This design was run with modified .lib files in place of the original ASAP7 PDK's. Gate delays, capacitances and power were changed (see the excerpt below), so these are not the results of the original ASAP7. The PDK's .lef, .gds and wire RC files are unchanged.

<file path="config.mk">
export PLATFORM = asap7
export DESIGN_NAME = mealy_table_fsm
export DESIGN_NICKNAME = d
export VERILOG_FILES = /design/src/rtl/mealy_table_pkg.sv /design/src/rtl/mealy_table_mem.sv /design/src/rtl/mealy_table_fsm.sv
export SDC_FILE = /design/constraint.sdc
export NUM_CORES = 1
export LEC_CHECK = 0
export BC_NLDM_LIB_FILES = /design/modified/asap7sc7p5t_AO_RVT_FF_nldm_211120.lib /design/modified/asap7sc7p5t_INVBUF_RVT_FF_nldm_220122.lib /design/modified/asap7sc7p5t_OA_RVT_FF_nldm_211120.lib /design/modified/asap7sc7p5t_SIMPLE_RVT_FF_nldm_211120.lib /design/modified/asap7sc7p5t_SEQ_RVT_FF_nldm_220123.lib
export BUFFER_PORTS_ARGS = -buffer_cell BUFx2_ASAP7_75t_R
export CAP_MARGIN = 25
export CORE_UTILIZATION = 56
export CORNER = BC
export CTS_BUF_LIST = BUFx4_ASAP7_75t_R
export DETAILED_ROUTE_END_ITERATION = 7
export PLACE_DENSITY_LB_ADDON = 0.1
export SLEW_MARGIN = 25
export SYNTH_ARGS = -nofsm -noshare
export SYNTH_HDL_FRONTEND = slang
export SYNTH_SLANG_ARGS = --single-unit
</file>
<file path="constraint.sdc">
# times in ps, capacitances in fF
create_clock -name clk -period 370 [get_ports clk]
set_input_delay 0 -clock clk [delete_from_list [all_inputs] [get_ports clk]]
set_output_delay 0 -clock clk [all_outputs]
set_load 1 [all_outputs]
</file>
<file path="src/rtl/mealy_table_pkg.sv">
// Shared types and helpers for the table-driven Mealy FSM.
package mealy_table_pkg;

  typedef enum logic [1:0] {
    ACT_HOLD,
    ACT_STEP,
    ACT_RESTART
  } act_e;

  // Flat table index for {state, in}
  function automatic int unsigned entry_addr(input int unsigned state,
                                             input int unsigned in_sym,
                                             input int unsigned in_w);
    return (state << in_w) | in_sym;
  endfunction

  // An entry (or state) field is legal when it names an existing state
  function automatic bit entry_legal(input int unsigned next,
                                     input int unsigned num_states);
    return next < num_states;
  endfunction

endpackage

</file>
<file path="src/rtl/mealy_table_mem.sv">
// Transition/output table: async reset-init to self-loops, one write port,
// a combinational lookup port and a registered readback port.
module mealy_table_mem
  import mealy_table_pkg::*;
#(
  parameter int STATE_W     = 2,
  parameter int IN_W        = 2,
  parameter int OUT_W       = 2,
  parameter int DEFAULT_OUT = 0,
  localparam int A_W   = STATE_W + IN_W,
  localparam int E_W   = STATE_W + OUT_W,
  localparam int DEPTH = 2 ** A_W
) (
  input  logic           clk,
  input  logic           rst,
  input  logic           we,
  input  logic [A_W-1:0] waddr,
  input  logic [E_W-1:0] wdata,
  input  logic [A_W-1:0] laddr,
  output logic [E_W-1:0] ldata,
  input  logic [A_W-1:0] raddr,
  output logic [E_W-1:0] rdata
);

  logic [E_W-1:0] tbl [DEPTH];

  always_ff @(posedge clk or posedge rst) begin
    if (rst) begin
      // Every entry points back at the state it belongs to
      for (int unsigned i = 0; i < DEPTH; i++) begin
        tbl[i] <= {STATE_W'(i >> IN_W), OUT_W'(DEFAULT_OUT)};
      end
      rdata <= '0;
    end else begin
      if (we) tbl[waddr] <= wdata;
      rdata <= tbl[raddr];
    end
  end

  assign ldata = tbl[laddr];

endmodule

</file>
<file path="src/rtl/mealy_table_fsm.sv">
// Generalised Mealy FSM whose next-state/output function lives in a
// runtime-programmable table; adds restart, a saturating transition counter and cfg_err.
module mealy_table_fsm
  import mealy_table_pkg::*;
#(
  parameter int NUM_STATES  = 4,
  parameter int IN_W        = 2,
  parameter int OUT_W       = 2,
  parameter int RESET_STATE = 0,
  parameter int DEFAULT_OUT = 0,
  parameter int CNT_W       = 16,
  localparam int STATE_W    = $clog2(NUM_STATES)
) (
  input  logic                     clk,
  input  logic                     rst,
  input  logic                     en,
  input  logic                     restart,
  input  logic [IN_W-1:0]          in,
  output logic [OUT_W-1:0]         out,
  output logic [STATE_W-1:0]       state,
  input  logic                     cfg_we,
  input  logic [STATE_W+IN_W-1:0]  cfg_addr,
  input  logic [STATE_W+OUT_W-1:0] cfg_wdata,
  output logic [STATE_W+OUT_W-1:0] cfg_rdata,
  output logic                     cfg_err,
  output logic [CNT_W-1:0]         trans_count
);

  typedef struct packed {
    logic [STATE_W-1:0] next;
    logic [OUT_W-1:0]   out;
  } entry_t;

  localparam logic [STATE_W-1:0] RST_ST  = STATE_W'(RESET_STATE);
  localparam logic [OUT_W-1:0]   DEF_OUT = OUT_W'(DEFAULT_OUT);

  entry_t                    e;
  act_e                      act;
  logic [STATE_W-1:0]        state_d;
  logic [STATE_W+IN_W-1:0]   look_addr;
  logic                      wr_ok;

  assign look_addr = (STATE_W + IN_W)'(entry_addr(32'(state), 32'(in), IN_W));

  assign wr_ok = entry_legal(32'(cfg_wdata[STATE_W+OUT_W-1:OUT_W]), NUM_STATES) &&
                 entry_legal(32'(cfg_addr[STATE_W+IN_W-1:IN_W]), NUM_STATES);

  mealy_table_mem #(
    .STATE_W     (STATE_W),
    .IN_W        (IN_W),
    .OUT_W       (OUT_W),
    .DEFAULT_OUT (DEFAULT_OUT)
  ) u_mem (
    .clk   (clk),
    .rst   (rst),
    .we    (cfg_we && wr_ok),
    .waddr (cfg_addr),
    .wdata (cfg_wdata),
    .laddr (look_addr),
    .ldata (e),
    .raddr (cfg_addr),
    .rdata (cfg_rdata)
  );

  always_comb begin
    act     = ACT_HOLD;
    state_d = state;
    out     = DEF_OUT;
    if (en) out = e.out;
    if (restart)  act = ACT_RESTART;
    else if (en)  act = ACT_STEP;
    case (act)
      ACT_RESTART: state_d = RST_ST;
      ACT_STEP:    state_d = e.next;
      default:     state_d = state;
    endcase
    // Never let an out-of-range code reach the state register
    if (!entry_legal(32'(state_d), NUM_STATES)) state_d = RST_ST;
  end

  always_ff @(posedge clk or posedge rst) begin
    if (rst) begin
      state       <= RST_ST;
      trans_count <= '0;
      cfg_err     <= 1'b0;
    end else begin
      state   <= state_d;
      cfg_err <= cfg_we && !wr_ok;
      if (state_d != state && trans_count != '1) trans_count <= trans_count + CNT_W'(1);
    end
  end

  ap_legal_next: assert property (@(posedge clk) disable iff (rst)
    (act == ACT_STEP) |-> entry_legal(32'(e.next), NUM_STATES));

endmodule

</file>
<file path="asap7_excerpts/config.mk">
# Excerpt of asap7/config.mk
# A value set with ?= is a default, which the design's own settings replace.
export DONT_USE_CELLS          = *x1p*_ASAP7* *xp*_ASAP7*
export DONT_USE_CELLS          += SDF* ICG*
export PLACE_DENSITY ?= 0.60
export MIN_ROUTING_LAYER       ?= M2
export MIN_CLK_ROUTING_LAYER   ?= M4
export MAX_ROUTING_LAYER       ?= M7
</file>
<file path="asap7_excerpts/tech.lef">
# Excerpt of asap7/lef/asap7_tech_1x_201209.lef
LAYER M2
  TYPE ROUTING ;
  DIRECTION HORIZONTAL ;
  WIDTH 0.018 ;
  PITCH 0.045 0.036 ;
END M2
LAYER M3
  TYPE ROUTING ;
  DIRECTION VERTICAL ;
  PITCH 0.036 ;
  WIDTH 0.018 ;
END M3
LAYER M4
  TYPE ROUTING ;
  DIRECTION HORIZONTAL ;
  PITCH 0.048 ;
  WIDTH 0.024 ;
END M4
LAYER M5
  TYPE ROUTING ;
  DIRECTION VERTICAL ;
  PITCH 0.048 ;
  WIDTH 0.024 ;
END M5
LAYER M6
  TYPE ROUTING ;
  DIRECTION HORIZONTAL ;
  PITCH 0.064 ;
  WIDTH 0.032 ;
END M6
LAYER M7
  TYPE ROUTING ;
  DIRECTION VERTICAL ;
  PITCH 0.064 ;
  WIDTH 0.032 ;
  TYPE ROUTING ;
  DIRECTION VERTICAL ;
END M7
# Excerpt of asap7/lef/asap7sc7p5t_28_R_1x_220121a.lef
SITE asap7sc7p5t
  CLASS CORE ;
  SIZE 0.054 BY 0.270 ;
END asap7sc7p5t
</file>
<file path="asap7_excerpts/setRC.tcl">
# Excerpt of asap7/setRC.tcl
# Resistance in kohm and capacitance in fF, per um of wire. Final timing uses extracted values instead.
set_layer_rc -layer M2 -resistance 4.62311E-02 -capacitance 1.84542E-01
set_layer_rc -layer M3 -resistance 3.63251E-02 -capacitance 1.53955E-01
set_layer_rc -layer M4 -resistance 2.03083E-02 -capacitance 1.89434E-01
set_layer_rc -layer M5 -resistance 1.93005E-02 -capacitance 1.71593E-01
set_layer_rc -layer M6 -resistance 1.18619E-02 -capacitance 1.76146E-01
set_layer_rc -layer M7 -resistance 1.25311E-02 -capacitance 1.47030E-01
set_wire_rc -signal -resistance 3.23151E-02 -capacitance 1.73323E-01
set_wire_rc -clock -resistance 5.13971E-02 -capacitance 1.44549E-01
</file>
<file path="asap7_excerpts/modified/cells.lib">
/* modified .lib: these are not the original PDK's values */
/* Excerpt of the modified library that the flow read. Cells: for some kinds of gate, the type with
   the most instances after synthesis (run 1). Some cells of the worst setup path after layout (run
   1) are included. Some of that path's arcs have their delay table, with only the index points near
   the path's slews and loads. Where several tables fit an arc's edges, the slowest sets its delay;
   tables that set no delay on this path are left out. The other tables are samples, cut to their
   first index points. Units and nominal conditions, the same in each file, are given once.
   Everything else is left out. */
/* /design/modified/asap7sc7p5t_AO_RVT_FF_nldm_211120.lib (modified) */
library (asap7sc7p5t_AO_RVT_FF_nldm_211120) {
  delay_model : table_lookup;
  capacitive_load_unit (1,ff);
  leakage_power_unit : "1pW";
  time_unit : "1ps";
  voltage_unit : "1V";
  input_threshold_pct_fall : 50;
  input_threshold_pct_rise : 50;
  nom_voltage : 0.77;
  output_threshold_pct_fall : 50;
  output_threshold_pct_rise : 50;
  slew_lower_threshold_pct_fall : 10;
  slew_lower_threshold_pct_rise : 10;
  slew_upper_threshold_pct_fall : 90;
  slew_upper_threshold_pct_rise : 90;
  lu_table_template (delay_template_7x7_x1) {
    variable_1 : input_net_transition;
    variable_2 : total_output_net_capacitance;
  }
  cell (AO21x1_ASAP7_75t_R) {
    area : 0.08748;
    leakage_power () {
      value : 73.8136;
    }
    pin (Y) {
      direction : output;
      function : "(A1 * A2) + (B)";
      timing () {
        related_pin : "A1";
        timing_sense : positive_unate;
        timing_type : combinational;
        cell_rise (delay_template_7x7_x1) {
          index_1 ("5, 10");
          index_2 ("0.72, 1.44");
          values ( \
            "15.751, 18.6568", \
            "16.8726, 19.783" \
          );
        }
      }
    }
    pin (A1) {
      direction : input;
      capacitance : 0.551807;
    }
    pin (A2) {
      direction : input;
      capacitance : 0.564414;
    }
    pin (B) {
      direction : input;
      capacitance : 0.564672;
    }
  }
}
/* /design/modified/asap7sc7p5t_INVBUF_RVT_FF_nldm_220122.lib (modified) */
library (asap7sc7p5t_INVBUF_RVT_FF_nldm_211120) {
  lu_table_template (delay_template_7x7_x1) {
    variable_1 : input_net_transition;
    variable_2 : total_output_net_capacitance;
  }
  cell (BUFx2_ASAP7_75t_R) {
    area : 0.0729;
    leakage_power () {
      value : 60.0152;
    }
    pin (Y) {
      direction : output;
      function : "A";
      timing () {
        related_pin : "A";
        timing_sense : positive_unate;
        timing_type : combinational;
        cell_rise (delay_template_7x7_x1) {
          index_1 ("5, 10, 20");
          index_2 ("1.44, 2.88, 5.76");
          values ( \
            "19.2495, 22.7187, 28.8704", \
            "21.5625, 25.0228, 31.1782", \
            "25.6616, 29.1003, 35.2401" \
          );
        }
      }
    }
    pin (A) {
      direction : input;
      capacitance : 0.55396;
    }
  }
  cell (INVx1_ASAP7_75t_R) {
    area : 0.04374;
    leakage_power () {
      value : 19.2436;
    }
    pin (Y) {
      direction : output;
      function : "!A";
      timing () {
        related_pin : "A";
        timing_sense : negative_unate;
        timing_type : combinational;
        cell_rise (delay_template_7x7_x1) {
          index_1 ("5, 10");
          index_2 ("0.72, 1.44, 2.88");
          values ( \
            "7.46469, 10.303, 15.861", \
            "9.58895, 12.72, 18.2529" \
          );
        }
      }
    }
    pin (A) {
      direction : input;
      capacitance : 0.499113;
    }
  }
}
/* /design/modified/asap7sc7p5t_OA_RVT_FF_nldm_211120.lib (modified) */
library (asap7sc7p5t_OA_RVT_FF_nldm_211120) {
  lu_table_template (delay_template_7x7_x1) {
    variable_1 : input_net_transition;
    variable_2 : total_output_net_capacitance;
  }
  power_lut_template (power_template_7x7_x1) {
    variable_1 : input_transition_time;
    variable_2 : total_output_net_capacitance;
  }
  cell (OA21x2_ASAP7_75t_R) {
    area : 0.10206;
    leakage_power () {
      value : 76.9554;
    }
    pin (Y) {
      direction : output;
      function : "(A1 * B) + (A2 * B)";
      internal_power () {
        related_pin : "B";
        when : "(!A1 * A2)";
        rise_power (power_template_7x7_x1) {
          index_1 ("5, 10, 20");
          index_2 ("1.44, 2.88");
          values ( \
            "0.252054, 0.263718", \
            "0.245205, 0.256095", \
            "0.239684, 0.247477" \
          );
        }
      }
    }
    pin (A1) {
      direction : input;
      capacitance : 0.562705;
    }
    pin (A2) {
      direction : input;
      capacitance : 0.590126;
    }
    pin (B) {
      direction : input;
      capacitance : 0.579052;
    }
  }
  cell (OA31x2_ASAP7_75t_R) {
    area : 0.2187;
    pin (Y) {
      direction : output;
      function : "(A1 * B1) + (A2 * B1) + (A3 * B1)";
      timing () {
        related_pin : "B1";
        timing_sense : positive_unate;
        timing_type : combinational;
        when : "(A1 * !A2 * !A3)";
        cell_fall (delay_template_7x7_x1) {
          index_1 ("20, 40");
          index_2 ("2.88, 5.76, 11.52");
          values ( \
            "41.477, 48.6586, 60.5808", \
            "51.2537, 58.571, 70.5811" \
          );
        }
      }
    }
    pin (A1) {
      direction : input;
      capacitance : 0.888942;
    }
    pin (A2) {
      direction : input;
      capacitance : 0.892861;
    }
    pin (A3) {
      direction : input;
      capacitance : 1.05441;
    }
    pin (B1) {
      direction : input;
      capacitance : 0.506109;
    }
  }
}
/* /design/modified/asap7sc7p5t_SIMPLE_RVT_FF_nldm_211120.lib (modified) */
library (asap7sc7p5t_SIMPLE_RVT_FF_nldm_250407) {
  lu_table_template (delay_template_7x7) {
    variable_1 : input_net_transition;
    variable_2 : total_output_net_capacitance;
  }
  power_lut_template (power_template_7x7) {
    variable_1 : input_transition_time;
    variable_2 : total_output_net_capacitance;
  }
  cell (AND2x2_ASAP7_75t_R) {
    area : 0.08748;
    cell_leakage_power : 48.4364;
    leakage_power () {
      value : 48.4364;
    }
    pin (Y) {
      direction : output;
      function : "(A * B)";
    }
    pin (A) {
      direction : input;
      capacitance : 0.41849;
    }
    pin (B) {
      direction : input;
      capacitance : 0.426988;
    }
  }
  cell (AND3x1_ASAP7_75t_R) {
    area : 0.08748;
    pin (Y) {
      direction : output;
      function : "(A * B * C)";
      timing () {
        related_pin : "C";
        timing_sense : positive_unate;
        timing_type : combinational;
        cell_fall (delay_template_7x7) {
          index_1 ("10, 20, 40, 80");
          index_2 ("0.72, 1.44, 2.88");
          values ( \
            "13.3648, 15.3548, 18.9635", \
            "16.2941, 18.3171, 21.9579", \
            "20.4093, 22.5055, 26.2072", \
            "26.0387, 28.2652, 32.0514" \
          );
        }
      }
    }
    pin (A) {
      direction : input;
      capacitance : 0.483458;
    }
    pin (B) {
      direction : input;
      capacitance : 0.453211;
    }
    pin (C) {
      direction : input;
      capacitance : 0.477609;
    }
  }
  cell (NAND2x1_ASAP7_75t_R) {
    area : 0.08748;
    cell_leakage_power : 36.5114;
    leakage_power () {
      value : 36.5114;
    }
    pin (Y) {
      direction : output;
      function : "(!A) + (!B)";
      timing () {
        related_pin : "A";
        timing_sense : negative_unate;
        timing_type : combinational;
        cell_rise (delay_template_7x7) {
          index_1 ("5, 10");
          index_2 ("0.72, 1.44, 2.88");
          values ( \
            "6.7468, 8.48876, 11.8749", \
            "8.17276, 9.92513, 13.3343" \
          );
        }
      }
      internal_power () {
        related_pin : "B";
        rise_power (power_template_7x7) {
          index_1 ("5, 10");
          index_2 ("0.72, 1.44, 2.88");
          values ( \
            "0.196834, 0.215203, 0.232011", \
            "0.179524, 0.195461, 0.213999" \
          );
        }
      }
    }
    pin (A) {
      direction : input;
      capacitance : 0.798445;
    }
    pin (B) {
      direction : input;
      capacitance : 0.799607;
    }
  }
  cell (NOR2x1_ASAP7_75t_R) {
    area : 0.08748;
    cell_leakage_power : 40.3682;
    leakage_power () {
      value : 40.3682;
    }
    pin (Y) {
      direction : output;
      function : "(!A * !B)";
      timing () {
        related_pin : "A";
        timing_sense : negative_unate;
        timing_type : combinational;
        cell_rise (delay_template_7x7) {
          index_1 ("5, 10, 20");
          index_2 ("0.72, 1.44, 2.88");
          values ( \
            "6.58985, 8.42458, 12.0131", \
            "7.77353, 9.66682, 13.2732", \
            "9.29849, 11.5558, 15.5631" \
          );
        }
      }
    }
    pin (A) {
      direction : input;
      capacitance : 1.01318;
    }
    pin (B) {
      direction : input;
      capacitance : 1.0269;
    }
  }
  cell (OR3x1_ASAP7_75t_R) {
    area : 0.08748;
    cell_leakage_power : 39.3156;
    leakage_power () {
      value : 39.3156;
    }
    pin (Y) {
      direction : output;
      function : "(A) + (B) + (C)";
    }
    pin (A) {
      direction : input;
      capacitance : 0.575252;
    }
    pin (B) {
      direction : input;
      capacitance : 0.539605;
    }
    pin (C) {
      direction : input;
      capacitance : 0.568716;
    }
  }
  cell (OR4x1_ASAP7_75t_R) {
    area : 0.10206;
    pin (Y) {
      direction : output;
      function : "(A) + (B) + (C) + (D)";
      timing () {
        related_pin : "A";
        timing_sense : positive_unate;
        timing_type : combinational;
        cell_fall (delay_template_7x7) {
          index_1 ("10, 20");
          index_2 ("1.44, 2.88");
          values ( \
            "39.467, 46.703", \
            "43.6106, 50.8393" \
          );
        }
      }
    }
    pin (A) {
      direction : input;
      capacitance : 0.578098;
    }
    pin (B) {
      direction : input;
      capacitance : 0.540008;
    }
    pin (C) {
      direction : input;
      capacitance : 0.538854;
    }
    pin (D) {
      direction : input;
      capacitance : 0.55479;
    }
  }
  cell (OR5x1_ASAP7_75t_R) {
    area : 0.11664;
    pin (Y) {
      direction : output;
      function : "(A) + (B) + (C) + (D) + (E)";
      timing () {
        related_pin : "A";
        timing_sense : positive_unate;
        timing_type : combinational;
        cell_fall (delay_template_7x7) {
          index_1 ("10, 20");
          index_2 ("0.72, 1.44");
          values ( \
            "39.7631, 44.6631", \
            "43.628, 48.5269" \
          );
        }
      }
      timing () {
        related_pin : "E";
        timing_sense : positive_unate;
        timing_type : combinational;
        cell_fall (delay_template_7x7) {
          index_1 ("10, 20, 40");
          index_2 ("0.72, 1.44, 2.88");
          values ( \
            "49.8096, 54.6871, 62.6373", \
            "52.0494, 56.9307, 64.8699", \
            "55.711, 60.6152, 68.5625" \
          );
        }
      }
    }
    pin (A) {
      direction : input;
      capacitance : 0.499259;
    }
    pin (B) {
      direction : input;
      capacitance : 0.459781;
    }
    pin (C) {
      direction : input;
      capacitance : 0.458017;
    }
    pin (D) {
      direction : input;
      capacitance : 0.458374;
    }
    pin (E) {
      direction : input;
      capacitance : 0.494251;
    }
  }
  cell (TIEHIx1_ASAP7_75t_R) {
    area : 0.04374;
    cell_leakage_power : 0.916737;
    leakage_power () {
      value : 0.916737;
    }
    pin (H) {
      direction : output;
      function : "1";
    }
  }
  cell (XNOR2x1_ASAP7_75t_R) {
    area : 0.17496;
    cell_leakage_power : 91.4289;
    leakage_power () {
      value : 91.4289;
    }
    pin (Y) {
      direction : output;
      function : "(A * B) + (!A * !B)";
    }
    pin (A) {
      direction : input;
      capacitance : 1.17685;
    }
    pin (B) {
      direction : input;
      capacitance : 1.18947;
    }
  }
  cell (XNOR2x2_ASAP7_75t_R) {
    area : 0.16038;
    pin (Y) {
      direction : output;
      function : "(A * B) + (!A * !B)";
      timing () {
        related_pin : "B";
        timing_sense : non_unate;
        timing_type : combinational;
        cell_rise (delay_template_7x7) {
          index_1 ("10, 20, 40");
          index_2 ("1.44, 2.88");
          values ( \
            "31.3171, 34.5803", \
            "35.1105, 38.3717", \
            "40.297, 43.5614" \
          );
        }
      }
    }
    pin (A) {
      direction : input;
      capacitance : 0.757568;
    }
    pin (B) {
      direction : input;
      capacitance : 0.710038;
    }
  }
}
/* /design/modified/asap7sc7p5t_SEQ_RVT_FF_nldm_220123.lib (modified) */
library (asap7sc7p5t_SEQ_RVT_FF_nldm_220123) {
  lu_table_template (delay_template_7x7) {
    variable_1 : input_net_transition;
    variable_2 : total_output_net_capacitance;
  }
  power_lut_template (passive_power_template_7x1) {
    variable_1 : input_transition_time;
  }
  cell (DFFASRHQNx1_ASAP7_75t_R) {
    area : 0.37908;
    leakage_power () {
      value : 91.5221;
    }
    pin (QN) {
      direction : output;
      function : "IQN";
      timing () {
        related_pin : "CLK";
        timing_sense : non_unate;
        timing_type : rising_edge;
        cell_fall (delay_template_7x7) {
          index_1 ("20, 40");
          index_2 ("0.72, 1.44");
          values ( \
            "36.3626, 39.8488", \
            "40.0561, 43.5394" \
          );
        }
      }
    }
    pin (CLK) {
      direction : input;
      capacitance : 0.402522;
      internal_power () {
        when : "(!D * !RESETN * !SETN * !QN)";
        rise_power (passive_power_template_7x1) {
          index_1 ("5, 10, 20");
          values ( \
            "0.244185, 0.240652, 0.23723" \
          );
        }
      }
    }
    pin (D) {
      direction : input;
      capacitance : 0.498743;
    }
    pin (RESETN) {
      direction : input;
      capacitance : 0.642327;
    }
    pin (SETN) {
      direction : input;
      capacitance : 0.931568;
    }
    ff (IQN,IQNN) {
      clear : "!SETN";
      clocked_on : "CLK";
      next_state : "!D";
      preset : "!RESETN";
    }
  }
}
</file>
Results with the modified .lib:
== Cells and area after synthesis (run 1), for the excerpt's cell types ==
{| class="wikitable"
|+ Instances and area
! cell !! number !! area (um^2)
|-
| NAND2x1 || 108 || 9.448
|-
| DFFASRHQNx1 || 86 || 32.601
|-
| OA21x2 || 71 || 7.246
|-
| INVx1 || 66 || 2.887
|-
| AO21x1 || 41 || 3.587
|-
| BUFx2 || 39 || 2.843
|-
| AND2x2 || 27 || 2.362
|-
| OR3x1 || 21 || 1.837
|-
| AND3x1 || 15 || 1.312
|-
| XNOR2x1 || 7 || 1.225
|-
| OR5x1 || 7 || 0.816
|-
| NOR2x1 || 6 || 0.525
|-
| XNOR2x2 || 5 || 0.802
|-
| OR4x1 || 5 || 0.510
|-
| OA31x2 || 1 || 0.219
|-
| TIEHIx1 || 1 || 0.044
|-
| types not in the excerpt (16) || 78 || 9.010
|-
| total || 584 || 77.274
|}

== Slew, load and delay along the final worst setup path (run 1) ==
Loads are pin plus wire capacitance. Wire resistance can move a delay away from a plain table lookup.

* Path type: register -> register
* Launch clock arrival: 73.8 ps

{| class="wikitable"
|+ Arc by arc
! cell !! arc !! edge in and out !! wire delay to the input (ps) !! input transition (ps) !! load (fF) !! arc delay (ps)
|-
| DFFASRHQNx1 || CLK to QN || rise to fall || 0.0 || 27.8 || 1.40 || 41.0
|-
| OR5x1 || E to Y || fall to fall || 0.1 || 16.7 || 1.44 || 56.1
|-
| OR3x2 || C to Y || fall to fall || 0.2 || 23.6 || 1.50 || 42.6
|-
| OR5x1 || A to Y || fall to fall || 0.1 || 15.7 || 1.25 || 45.6
|-
| OR3x2 || A to Y || fall to fall || 0.1 || 22.1 || 1.42 || 42.1
|-
| OR4x1 || A to Y || fall to fall || 0.1 || 15.4 || 1.75 || 43.2
|-
| OA31x2 || B1 to Y || fall to fall || 0.1 || 24.5 || 4.89 || 48.3
|-
| AND3x1 || C to Y || fall to fall || 0.7 || 30.0 || 1.84 || 21.4
|-
| XNOR2x2 || B to Y || fall to rise || 0.1 || 12.4 || 0.72 || 30.6
|}

* Arrival time: 446.3 ps
* Data required time: 435.4 ps
* Path slack: -10.8 ps

Results with the modified .lib:
==> metrics.csv, run 1 <==
stage,metric,value,unit
route,drc,0,
critical_path,worstSetupEndpoint,trans_count[6]$_DFFE_PP0P_,
clock_tree,cts_sinks,86,
logic_synthesis,netlist_area,77.27,um2
final_layout,multi_input_area,38.87,um2
global_route,grt_pass1_wl,2618,um
final_layout,fin_cells,804,
timing,rsz0062_at_grt,yes,
route,drtPass1Iterations,4,
place,dp_hpwl,1159,um
final_layout,regArea,32.60,um2
global_route,grt_overflow,0,
pwr,p_leak,26.83,nW
critical_path,reg2reg_depth,8,
clock_tree,cts_max_path_buffers,2,
floorplanning,dieWidth,13.75,um
floorplanning,fp.dieH,13.75,um
timing,max_freq,2626,MHz
status,violations,setup timing,
logic_synthesis,synth_cell_types,32,
logic_synthesis,yosys.area.top_type,DFFASRHQNx1,
critical_path,ff2ff_setup_slack,-11,ps
critical_path,r2r_start,trans_count[1]$_DFFE_PP0P_,
route,dr_wl_m4,165,um
timing,finalHoldViolations,0,
critical_path,critPathKind,reg2reg,
route,drt_iter0_markers,116,
route,vias_per_cell,7.162,
timing,relSlewSlack,58.34,%
final_layout,fillers,765,
critical_path,crit_fanout,7,
clock_tree,clkTransAtPathRegs,28,ps
pwr,ir_drop,5342,uV
final_layout,final_layout_size_suffix_gt1_share,35.38,%
logic_synthesis,synthTopCellsByCount,"NAND2x1, DFFASRHQNx1, OA21x2",
place,routabilityCongestion,0.5785,
logic_synthesis,synth-seq-area-share,42.19,%
timing,tightest_slew,133.3,ps
pwr,power_density,12020,mW/mm2
critical_path,worstSetupStartpoint,trans_count[1]$_DFFE_PP0P_,
global_route,grt_max_degree,49,
clock_tree,htreeDepth,3,
critical_path,reg2reg_to,trans_count[6]$_DFFE_PP0P_,
run,cap_viol_max_count,0,
final_layout,syn_to_final_growth,13.81,%
timing,skew,4.681,ps
logic_synthesis,synth_area_per_cell,0.1323,um2
timing,min_period,380.8,ps
final_layout,nNetsFinal,728,
route,antenna_left,0,
critical_path,critPathLaunchType,register,
place,pre_cts_ws,-11.77,ps
logic_synthesis,synth.top_cell.area_share,42.19,%
global_route,grt_pass1_vias,5143,
clock_tree,cts_tree,built,
route,vias,5758,
final_layout,post-route-util,64.64,%
worst_hold_path,hold_path.class,in2async,
critical_path,required,435,ps
floorplanning,io_pins,40,
clock_tree,root_buffer,BUFx4,
route,routedWlPerCell,2.042,um
status,status,"complete, but fails checks",
floorplanning,core,136.0,um2
timing,slew_viol_final,0,
logic_synthesis,synthTopCellsByArea,"DFFASRHQNx1, NAND2x1, OA21x2",
clock_tree,cts_buffers,9,
critical_path,worstPathArrival,446,ps
floorplanning,rows,43,
critical_path,crit_path_end_kind,register,
timing,post-route-period-util,102.9,%
route,routed_wl,1642,um
place,portBuffers,38,
floorplanning,die_area,189.0,um2
timing,fin_ws,-10.81,ps
final_layout,antennaDiodeCount,0,
timing,setup_viol,4,
route,wl_m2,621,um
logic_synthesis,yosysMostFrequentCell,NAND2x1,
logic_synthesis,synth-seq-cells,86,
logic_synthesis,syn_inst,584,
place,placed_cells,770,
logic_synthesis,synthArstFlopShare,100.0,%
route,dr_wl_m3,810,um
floorplanning,start_util,56.80,%
clock_tree,clkLatencyLatePin,75,ps
global_route,grt_usage,10.84,%
logic_synthesis,synth_ff_type,DFFASRHQNx1,
logic_synthesis,synth.yosys.warnings,1,
-- layout by cell type, fill, tap and decap left out, drive strengths merged, types with 7 or more instances in the layout --
master	count
TIEHI	86
XNOR2	12
OA211	45
NAND2	108
DFFASRHQN	86
OR3	24
BUF	81
OA21	71
AND3	15
INV	74
OR5	7
AND2	27
OR2	7
AO21	41
-- registers in the layout (all words and copies together), names as in the netlist --
register     flops
u_mem.tbl       64
trans_count     16
u_mem.rdata      4
state            2
-- worst min-delay path by stage --
stage / depth (start not counted) / from / endpoint / slack (ps)
CTS: 3 / cfg_wdata[2] / u_mem.tbl[22]$_DFFE_PP0P_ / 5
global placement: 2 / rst / u_mem.tbl[53]$_DFFE_PP0P_ / 21
floorplan: 1 / cfg_wdata[0] / u_mem.tbl[12]$_DFFE_PP0P_ / 14
finish: 5 / rst / u_mem.tbl[50]$_DFFE_PP0P_ / 5
detailed placement: 2 / rst / u_mem.tbl[53]$_DFFE_PP0P_ / 23
global route: 5 / rst / trans_count[0]$_DFFE_PP0P_ / 4
-- metal layers --
metal	part of all wire [%]	global-route usage, %	vias up
M1	-	-	2119
M2	38	26.40	3190
M3	49	21.14	405
M4	10	2.310	44
M5	2.7	3.411	0
M6	0	0	0
M7	0	0	-
-- layout make-up --
| class | count | share of cell area, % |
|---|---|---|
| Clock inverter | 7 | 0.7129 |
| Multi-Input combinational cell | 390 | 44.20 |
| Tie cell | 87 | 4.327 |
| Tap cell | 86 | 2.851 |
| Sequential cell | 86 | 37.07 |
| Clock buffer | 9 | 1.044 |
| Inverter | 67 | 3.365 |
| Timing Repair Buffer | 72 | 6.432 |
-- per-stage QoR --
step	hold WS, ps	area (um2)	total power, W	TNS [ps]
6_report	4.808	87.95	0.001057	-39.98
5_1_grt	4.044	87.95	0.001099	-95.32
4_1_cts	5.184	87.77	0.001055	-42.00
3_5_place_dp	22.69	84.90	0.0008568	-45.33
3_3_place_gp	21.22	84.90	0.0008495	-36.21
2_1_floorplan	13.59	80.99	0.0007562	-2.406
-- what timing repair did --
action / in CTS / in global routing
setup buffers: 1 / 2
hold buffers: 14 / 0
endpoints found under the setup margin: 8 / 13
gates resized for setup: 0 / 0
pin swaps: 4 / 7
gates cloned: 1 / 0
hold endpoints to repair: 125 / 0
-- cell families after synthesis --
kind of cell    share of synthesized area [%]
simple gates                            23.83
flops                                   42.19
xor+xnor                                2.623
compound gates                          23.57
buf+inv                                 7.679
other cells                            0.1132
-- report_power, final --
part / switching [W] / internal [W]
logic: 0.000182 / 0.000276
clock network: 0.000111 / 0.0000797
registers: 0.0000777 / 0.000331
total: 0.000371 / 0.000687
-- critical path, cell delays in order, from the launching register on --
cell and delay, ps:
DFFASRHQNx1 41, OR5x1 56, OR3x2 43, OR5x1 46, OR3x2 42, OR4x1 43
OA31x2 48, AND3x1 21, XNOR2x2 31
Note: power is estimated with default switching activity, not from simulation.
==> run 2: changes to the inputs <==
- CORE_UTILIZATION: 56 -> 33
Results with the modified .lib:
==> run 2 against run 1 <==
The run still ends with setup timing unresolved. Hold slack got worse by 1.7 ps. Count of clock-buffer cells in the layout did not move. Clock power fell by 2%. Sequential share of layout area fell by 0.24 points. Clock skew barely moved.
==> metrics.csv, run 2 (synthesis results as in run 1) <==
stage,metric,value,unit,change
critical_path,worstPathArrival,447,ps,was 446 ps
floorplanning,dieWidth,17.30,um,was 13.75 um
floorplanning,start_util,33.56,%,was 56.80%
final_layout,largest_register,u_mem.tbl,,unchanged
floorplanning,core,230.2,um2,was 136.0 um2
route,dr_wl_m3,933,um,was 810 um
pwr,power_density,11920,mW/mm2,was 12020 mW/mm2
global_route,grt_pass1_vias,5124,,was 5143
timing,post-route-period-util,103.1,%,was 102.9%
timing,slew_viol_final,0,,unchanged
place,placed_cells,796,,was 770
timing,setup_viol,4,,unchanged
route,drt_iter0_markers,145,,was 116
place,dp_hpwl,1359,um,was 1159 um
final_layout,fin_cells,827,,was 804
clock_tree,cts_buffers,9,,unchanged
global_route,grt_pass1_wl,2903,um,was 2618 um
final_layout,post-route-util,38.45,%,was 64.64%
critical_path,required,435,ps,about the same
timing,relSlewSlack,55.42,%,was 58.34%
final_layout,fillers,1219,,was 765
clock_tree,root_buffer,BUFx4,,unchanged
timing,finalHoldViolations,0,,unchanged
global_route,grt_max_degree,36,,was 49
final_layout,layout_common_cells,"NAND2x1, DFFASRHQNx1, TIEHIx1",,unchanged
critical_path,crit_path_end_kind,register,,unchanged
timing,rsz0062_at_grt,yes,,unchanged
route,routed_wl,1900,um,was 1642 um
final_layout,syn_to_final_growth,14.57,%,was 13.81%
route,drtPass1Iterations,4,,unchanged
timing,fin_ws,-11.37,ps,was -10.81 ps
clock_tree,clkLatencyLatePin,75,ps,about the same
clock_tree,htreeDepth,3,,unchanged
place,portBuffers,38,,unchanged
worst_hold_path,hold_path.class,in2async,,unchanged
final_layout,reg.largest.list,"u_mem.tbl: 64 flops, trans_count: 16 flops, u_mem.rdata: 4 flops",,unchanged
status,status,"complete, but fails checks",,unchanged
pwr,ir_drop,3180,uV,was 5342 uV
route,drc,0,,unchanged
timing,tightest_slew,142.7,ps,was 133.3 ps
critical_path,crit_fanout,7,,unchanged
floorplanning,die_area,299.4,um2,was 189.0 um2
critical_path,critPathLaunchType,register,,unchanged
global_route,grt_usage,7.736,%,was 10.84%
clock_tree,cts_max_path_buffers,2,,unchanged
route,antenna_left,0,,unchanged
route,routedWlPerCell,2.297,um,was 2.042 um
pwr,p_leak,26.73,nW,was 26.83 nW
route,wl_m2,848,um,was 621 um
clock_tree,cts_tree,built,,unchanged
floorplanning,io_pins,40,,unchanged
timing,max_freq,2622,MHz,was 2626 MHz
floorplanning,rows,56,,was 43
final_layout,final_layout_size_suffix_gt1_share,34.97,%,was 35.38%
final_layout,largest_reg_flops,64,,unchanged
global_route,grt_overflow,0,,unchanged
floorplanning,fp.dieH,17.30,um,was 13.75 um
timing,min_period,381.4,ps,was 380.8 ps
route,vias,5692,,was 5758
place,routabilityCongestion,0.5615,,was 0.5785
route,vias_per_cell,6.883,,was 7.162
timing,skew,4.713,ps,was 4.681 ps
run,cap_viol_max_count,0,,unchanged
clock_tree,clkTransAtPathRegs,28,ps,about the same
final_layout,final_common_cell,NAND2x1,,unchanged
status,violations,setup timing,,unchanged
final_layout,antennaDiodeCount,0,,unchanged
final_layout,nNetsFinal,725,,was 728
route,dr_wl_m4,84,um,was 165 um
critical_path,critPathKind,reg2reg,,unchanged
clock_tree,cts_sinks,86,,unchanged
## run 2: cell types whose count changed in the layout (fill, tap and decap cells not counted), sizes merged
cell	before	now
BUF	81	78
## run 2: through the flow
stage | cell area (um2) | hold WS, ps | setup WS (ps) | power (W) | setup TNS [ps]
2_1_floorplan | 80.99 | 13.59 | -2.406 | 0.0007562 | -2.406
3_3_place_gp | 85.77 | 33.78 | -10.05 | 0.0008637 | -34.05
3_5_place_dp | 85.77 | 34.58 | -14.72 | 0.0008680 | -50.87
4_1_cts | 88.47 | 2.411 | -13.64 | 0.001065 | -53.09
5_1_grt | 88.53 | 3.957 | -22.37 | 0.001103 | -106.0
6_report | 88.53 | 3.133 | -11.37 | 0.001056 | -41.52
## run 2: worst paths after layout
path                                             start                     endpoint  slack, ps  cells past startpoint
max in group asynchronous                          rst     u_mem.tbl[6]$_DFFE_PP1P_        253                      5
hold reg to reg            trans_count[15]$_DFFE_PP0P_  trans_count[15]$_DFFE_PP0P_         35                      1
setup / recovery            trans_count[1]$_DFFE_PP0P_   trans_count[2]$_DFFE_PP0P_        -11                      8
min in group clk                          cfg_wdata[2]    u_mem.tbl[30]$_DFFE_PP0P_          5                      3
setup reg to reg            trans_count[1]$_DFFE_PP0P_   trans_count[2]$_DFFE_PP0P_        -11                      8
hold / removal                                     rst   trans_count[2]$_DFFE_PP0P_          3                      4
## run 2: layout make-up
class | instances | area, um2 | share of cell area [%]
clock inverters | 7 | 0.5249 | 0.5929
repair buffers | 69 | 5.526 | 6.242
flip-flops and latches | 86 | 32.60 | 36.82
inverters | 67 | 2.960 | 3.343
tie cells | 87 | 3.805 | 4.298
clock buffers | 9 | 0.9185 | 1.038
multi-input cells | 390 | 38.93 | 43.97
well taps | 112 | 3.266 | 3.689
## run 2: per-layer routing
metal / track usage (%) / part of all wire, %
M2: 19.68 / 45
M3: 15.07 / 49
M4: 1.211 / 4.4
M5: 1.819 / 1.8
M6: 0 / 0
M7: 0 / 0
## run 2: worst max-delay path: stages, from the launching register on
cell         delay [ps]
DFFASRHQNx1          40
OR5x1                55
OR3x2                44
OR5x1                47
OR3x2                42
OR4x1                42
OA31x2               48
AND3x1               22
XNOR2x2              31
## run 2: power by group
| part | total [W] | leakage [nW] | switching (W) | internal [W] |
|---|---|---|---|---|
| Clock | 0.000187 | 0.684 | 0.000110 | 0.0000768 |
| Sequential | 0.000406 | 5.11 | 0.0000750 | 0.000331 |
| Combinational | 0.000463 | 20.9 | 0.000187 | 0.000276 |
| Total | 0.00106 | 26.7 | 0.000372 | 0.000683 |
## run 2: repair_timing
item	in CTS	in global routing
resized for setup	0	1
hold endpoints to repair	103	0
cloned	1	0
setup buffers	1	0
hold buffers	13	0
pin swaps	3	1
endpoints found under the setup margin	5	8
==> run 3: changes to the inputs <==
- ABC_CLOCK_PERIOD_IN_PS: default -> 370
- BUFFER_PORTS_ARGS: -buffer_cell BUFx2_ASAP7_75t_R -> -buffer_cell BUFx4_ASAP7_75t_R
- CORE_MARGIN: default -> 1
Results with the modified .lib:
==> run 3 against run 2 <==
Largest power group unchanged. Cell area grew 1.6%. Non-clock buffer count grew 6. Critical path type unchanged. Die area is the same. Via count grew 0.14%. Core utilization grew 0.61 points. Sequential cell count is the same. The flow still finishes with violations (setup timing). Wire length is essentially flat. Largest cell class unchanged. Worst setup slack gained 1.2 ps. Sequential share of layout area shrank 0.58 points. First-iteration DRC count shrank 14%.
==> metrics.csv, run 3 (synthesis results as in run 1) <==
stage,metric,value,unit,change
run,cap_viol_max_count,0,,unchanged
final_layout,syn_to_final_growth,16.40,%,was 14.57%
pwr,p_seq_share,37.9,%,was 38.4%
floorplanning,rows,56,,unchanged
worst_hold_path,hold_path.class,in2async,,unchanged
critical_path,cp_cell_sequence,"OR5x1, OR3x2, OR5x1, OR3x2, OR4x1, OA31x2, AND2x2, XNOR2x2",,"was OR5x1, OR3x2, OR5x1, OR3x2, OR4x1, OA31x2, AND3x1, XNOR2x2"
clock_tree,root_buffer,BUFx4,,unchanged
pwr,pwr-share-comb,45.4,%,was 43.9%
final_layout,antennaDiodeCount,0,,unchanged
status,status,"complete, but fails checks",,unchanged
final_layout,final_common_cell,NAND2x1,,unchanged
critical_path,worstPathArrival,441,ps,was 447 ps
floorplanning,io_pins,40,,unchanged
route,vias,5700,,was 5692
floorplanning,start_util,33.56,%,unchanged
clock_tree,cts_tree,built,,unchanged
clock_tree,cts_max_path_buffers,2,,unchanged
global_route,grt_pass1_wl,2906,um,was 2903 um
critical_path,crit_fanout,7,,unchanged
pwr,clockPowerShare,16.6,%,was 17.7%
timing,setup_viol,4,,unchanged
route,routed_wl,1899,um,was 1900 um
final_layout,nNetsFinal,731,,was 725
critical_path,r2r_start,trans_count[1]$_DFFE_PP0P_,,unchanged
timing,tightest_slew,129.5,ps,was 142.7 ps
clock_tree,cts_buffers,9,,unchanged
route,antenna_left,0,,unchanged
critical_path,cpMaxStageDelayCell,OR5x1,,unchanged
critical_path,crit_path_end_kind,register,,unchanged
pwr,intPower,0.0007108,W,was 0.0006833 W
clock_tree,cts_sinks,86,,unchanged
critical_path,critPathKind,reg2reg,,unchanged
pwr,power_density,12000,mW/mm2,was 11920 mW/mm2
timing,slew_viol_final,0,,unchanged
timing,rsz0062_at_grt,yes,,unchanged
timing,post-route-period-util,102.7,%,was 103.1%
clock_tree,clkTransAtPathRegs,26,ps,was 28 ps
critical_path,reg2reg_depth,8,,unchanged
final_layout,final_layout_size_suffix_gt1_share,35.42,%,was 34.97%
global_route,grt_pass1_vias,5104,,was 5124
critical_path,critPathLaunchType,register,,unchanged
clock_tree,htreeDepth,3,,unchanged
final_layout,fin_cells,832,,was 827
place,placed_cells,794,,was 796
place,dp_hpwl,1339,um,was 1359 um
critical_path,crit_buf_inv,0,,unchanged
global_route,grt_max_degree,40,,was 36
floorplanning,core,230.2,um2,unchanged
final_layout,layout_common_cells,"NAND2x1, DFFASRHQNx1, TIEHIx1",,unchanged
pwr,swShare,34.13,%,was 35.27%
pwr,finalPower,0.001079,W,was 0.001056 W
timing,finalHoldViolations,0,,unchanged
place,routabilityCongestion,0.5611,,was 0.5615
final_layout,largest_reg_flops,64,,unchanged
clock_tree,clkLatencyLatePin,75,ps,about the same
place,portBuffers,38,,unchanged
critical_path,ff2ff_setup_slack,-10,ps,was -11 ps
route,drc,0,,unchanged
timing,min_period,380.2,ps,was 381.4 ps
status,violations,setup timing,,unchanged
route,vias_per_cell,6.851,,was 6.883
final_layout,reg.largest.list,"u_mem.tbl: 64 flops, trans_count: 16 flops, u_mem.rdata: 4 flops",,unchanged
route,drtPass1Iterations,3,,was 4
pwr,p_sw,0.0003684,W,was 0.0003724 W
global_route,grt_overflow,0,,unchanged
final_layout,largest_register,u_mem.tbl,,unchanged
critical_path,required,431,ps,was 435 ps
critical_path,reg2reg_to,trans_count[11]$_DFFE_PP0P_,,was trans_count[2]$_DFFE_PP0P_
timing,skew,5.432,ps,was 4.713 ps
pwr,ir_drop,3812,uV,was 3180 uV
floorplanning,die_area,299.4,um2,unchanged
pwr,p_leak,27.90,nW,was 26.73 nW
timing,relSlewSlack,59.55,%,was 55.42%
route,drt_iter0_markers,125,,was 145
global_route,grt_usage,7.741,%,was 7.736%
route,routedWlPerCell,2.282,um,was 2.297 um
floorplanning,fp.dieH,17.30,um,unchanged
critical_path,slowest_delay,54,ps,was 55 ps
timing,max_freq,2630,MHz,was 2622 MHz
timing,fin_ws,-10.16,ps,was -11.37 ps
place,pre_cts_ws,-13.05,ps,was -14.72 ps
clock_tree,cts_resized,0,,unchanged
critical_path,crit_family,simple AND/OR/NAND/NOR gates,,unchanged
floorplanning,dieWidth,17.30,um,unchanged
[run 3: cell type report]
type | instances | area [um2]
well taps | 112 | 3.266
clock buffers | 9 | 0.9185
multi-input cells | 390 | 38.87
inverters | 67 | 2.960
tie cells | 87 | 3.805
flip-flops and latches | 86 | 32.60
clock inverters | 6 | 0.4082
repair buffers | 75 | 7.115
fillers | 1190 | 140.3
[run 3: what timing repair did]
| item | in CTS | in global routing |
|---|---|---|
| gates cloned | 1 | 0 |
| pin swaps | 4 | 3 |
| setup buffers | 1 | 1 |
| hold endpoints to repair | 96 | 9 |
| hold buffers | 18 | 2 |
| endpoints found under the setup margin | 5 | 11 |
[run 3: worst max path at each step]
stage | to | from | depth (start not counted) | slack (ps)
floorplan | trans_count[0]$_DFFE_PP0P_ | trans_count[3]$_DFFE_PP0P_ | 8 | -2
global placement | trans_count[2]$_DFFE_PP0P_ | trans_count[1]$_DFFE_PP0P_ | 8 | -10
detailed placement | trans_count[2]$_DFFE_PP0P_ | trans_count[1]$_DFFE_PP0P_ | 8 | -13
CTS | trans_count[2]$_DFFE_PP0P_ | trans_count[1]$_DFFE_PP0P_ | 8 | -14
global route | trans_count[2]$_DFFE_PP0P_ | trans_count[1]$_DFFE_PP0P_ | 8 | -22
finish | trans_count[11]$_DFFE_PP0P_ | trans_count[1]$_DFFE_PP0P_ | 8 | -10
[run 3: routing by layer]
| metal | track usage (%) | vias up | wire, um |
|---|---|---|---|
| M7 | 0 | - | 0 |
| M1 | - | 2122 | - |
| M3 | 14.91 | 238 | 904 |
| M5 | 1.981 | 0 | 42 |
| M4 | 1.432 | 35 | 104 |
| M6 | 0 | 0 | 0 |
| M2 | 19.57 | 3305 | 849 |
[run 3: power groups by stage]
| stage | Sequential [W] | Combinational (W) | Clock (W) |
|---|---|---|---|
| 2_1_floorplan | 0.000404 | 0.000352 | 0 |
| 3_3_place_gp | 0.000416 | 0.000477 | 0 |
| 3_5_place_dp | 0.000417 | 0.000480 | 0 |
| 4_1_cts | 0.000410 | 0.000492 | 0.000184 |
| 5_1_grt | 0.000418 | 0.000515 | 0.000193 |
| 6_report | 0.000409 | 0.000490 | 0.000179 |
[run 3: worst min-delay path: stages]
cell	delay [ps]
BUFx2	16
BUFx4	26
BUFx2	21
INVx2	50
[run 3: per-stage QoR]
stage               util, %  cell area [um2]  TNS, ps  hold slack [ps]
global route          39.06            89.94   -102.1            10.19
detailed placement    37.68            86.77   -48.86            33.21
global placement      37.68            86.77   -34.63            33.57
CTS                   38.96            89.71   -56.43        0.0004927
floorplan                 -            80.99   -2.406            13.59
finish                39.06            89.94   -36.68            10.73
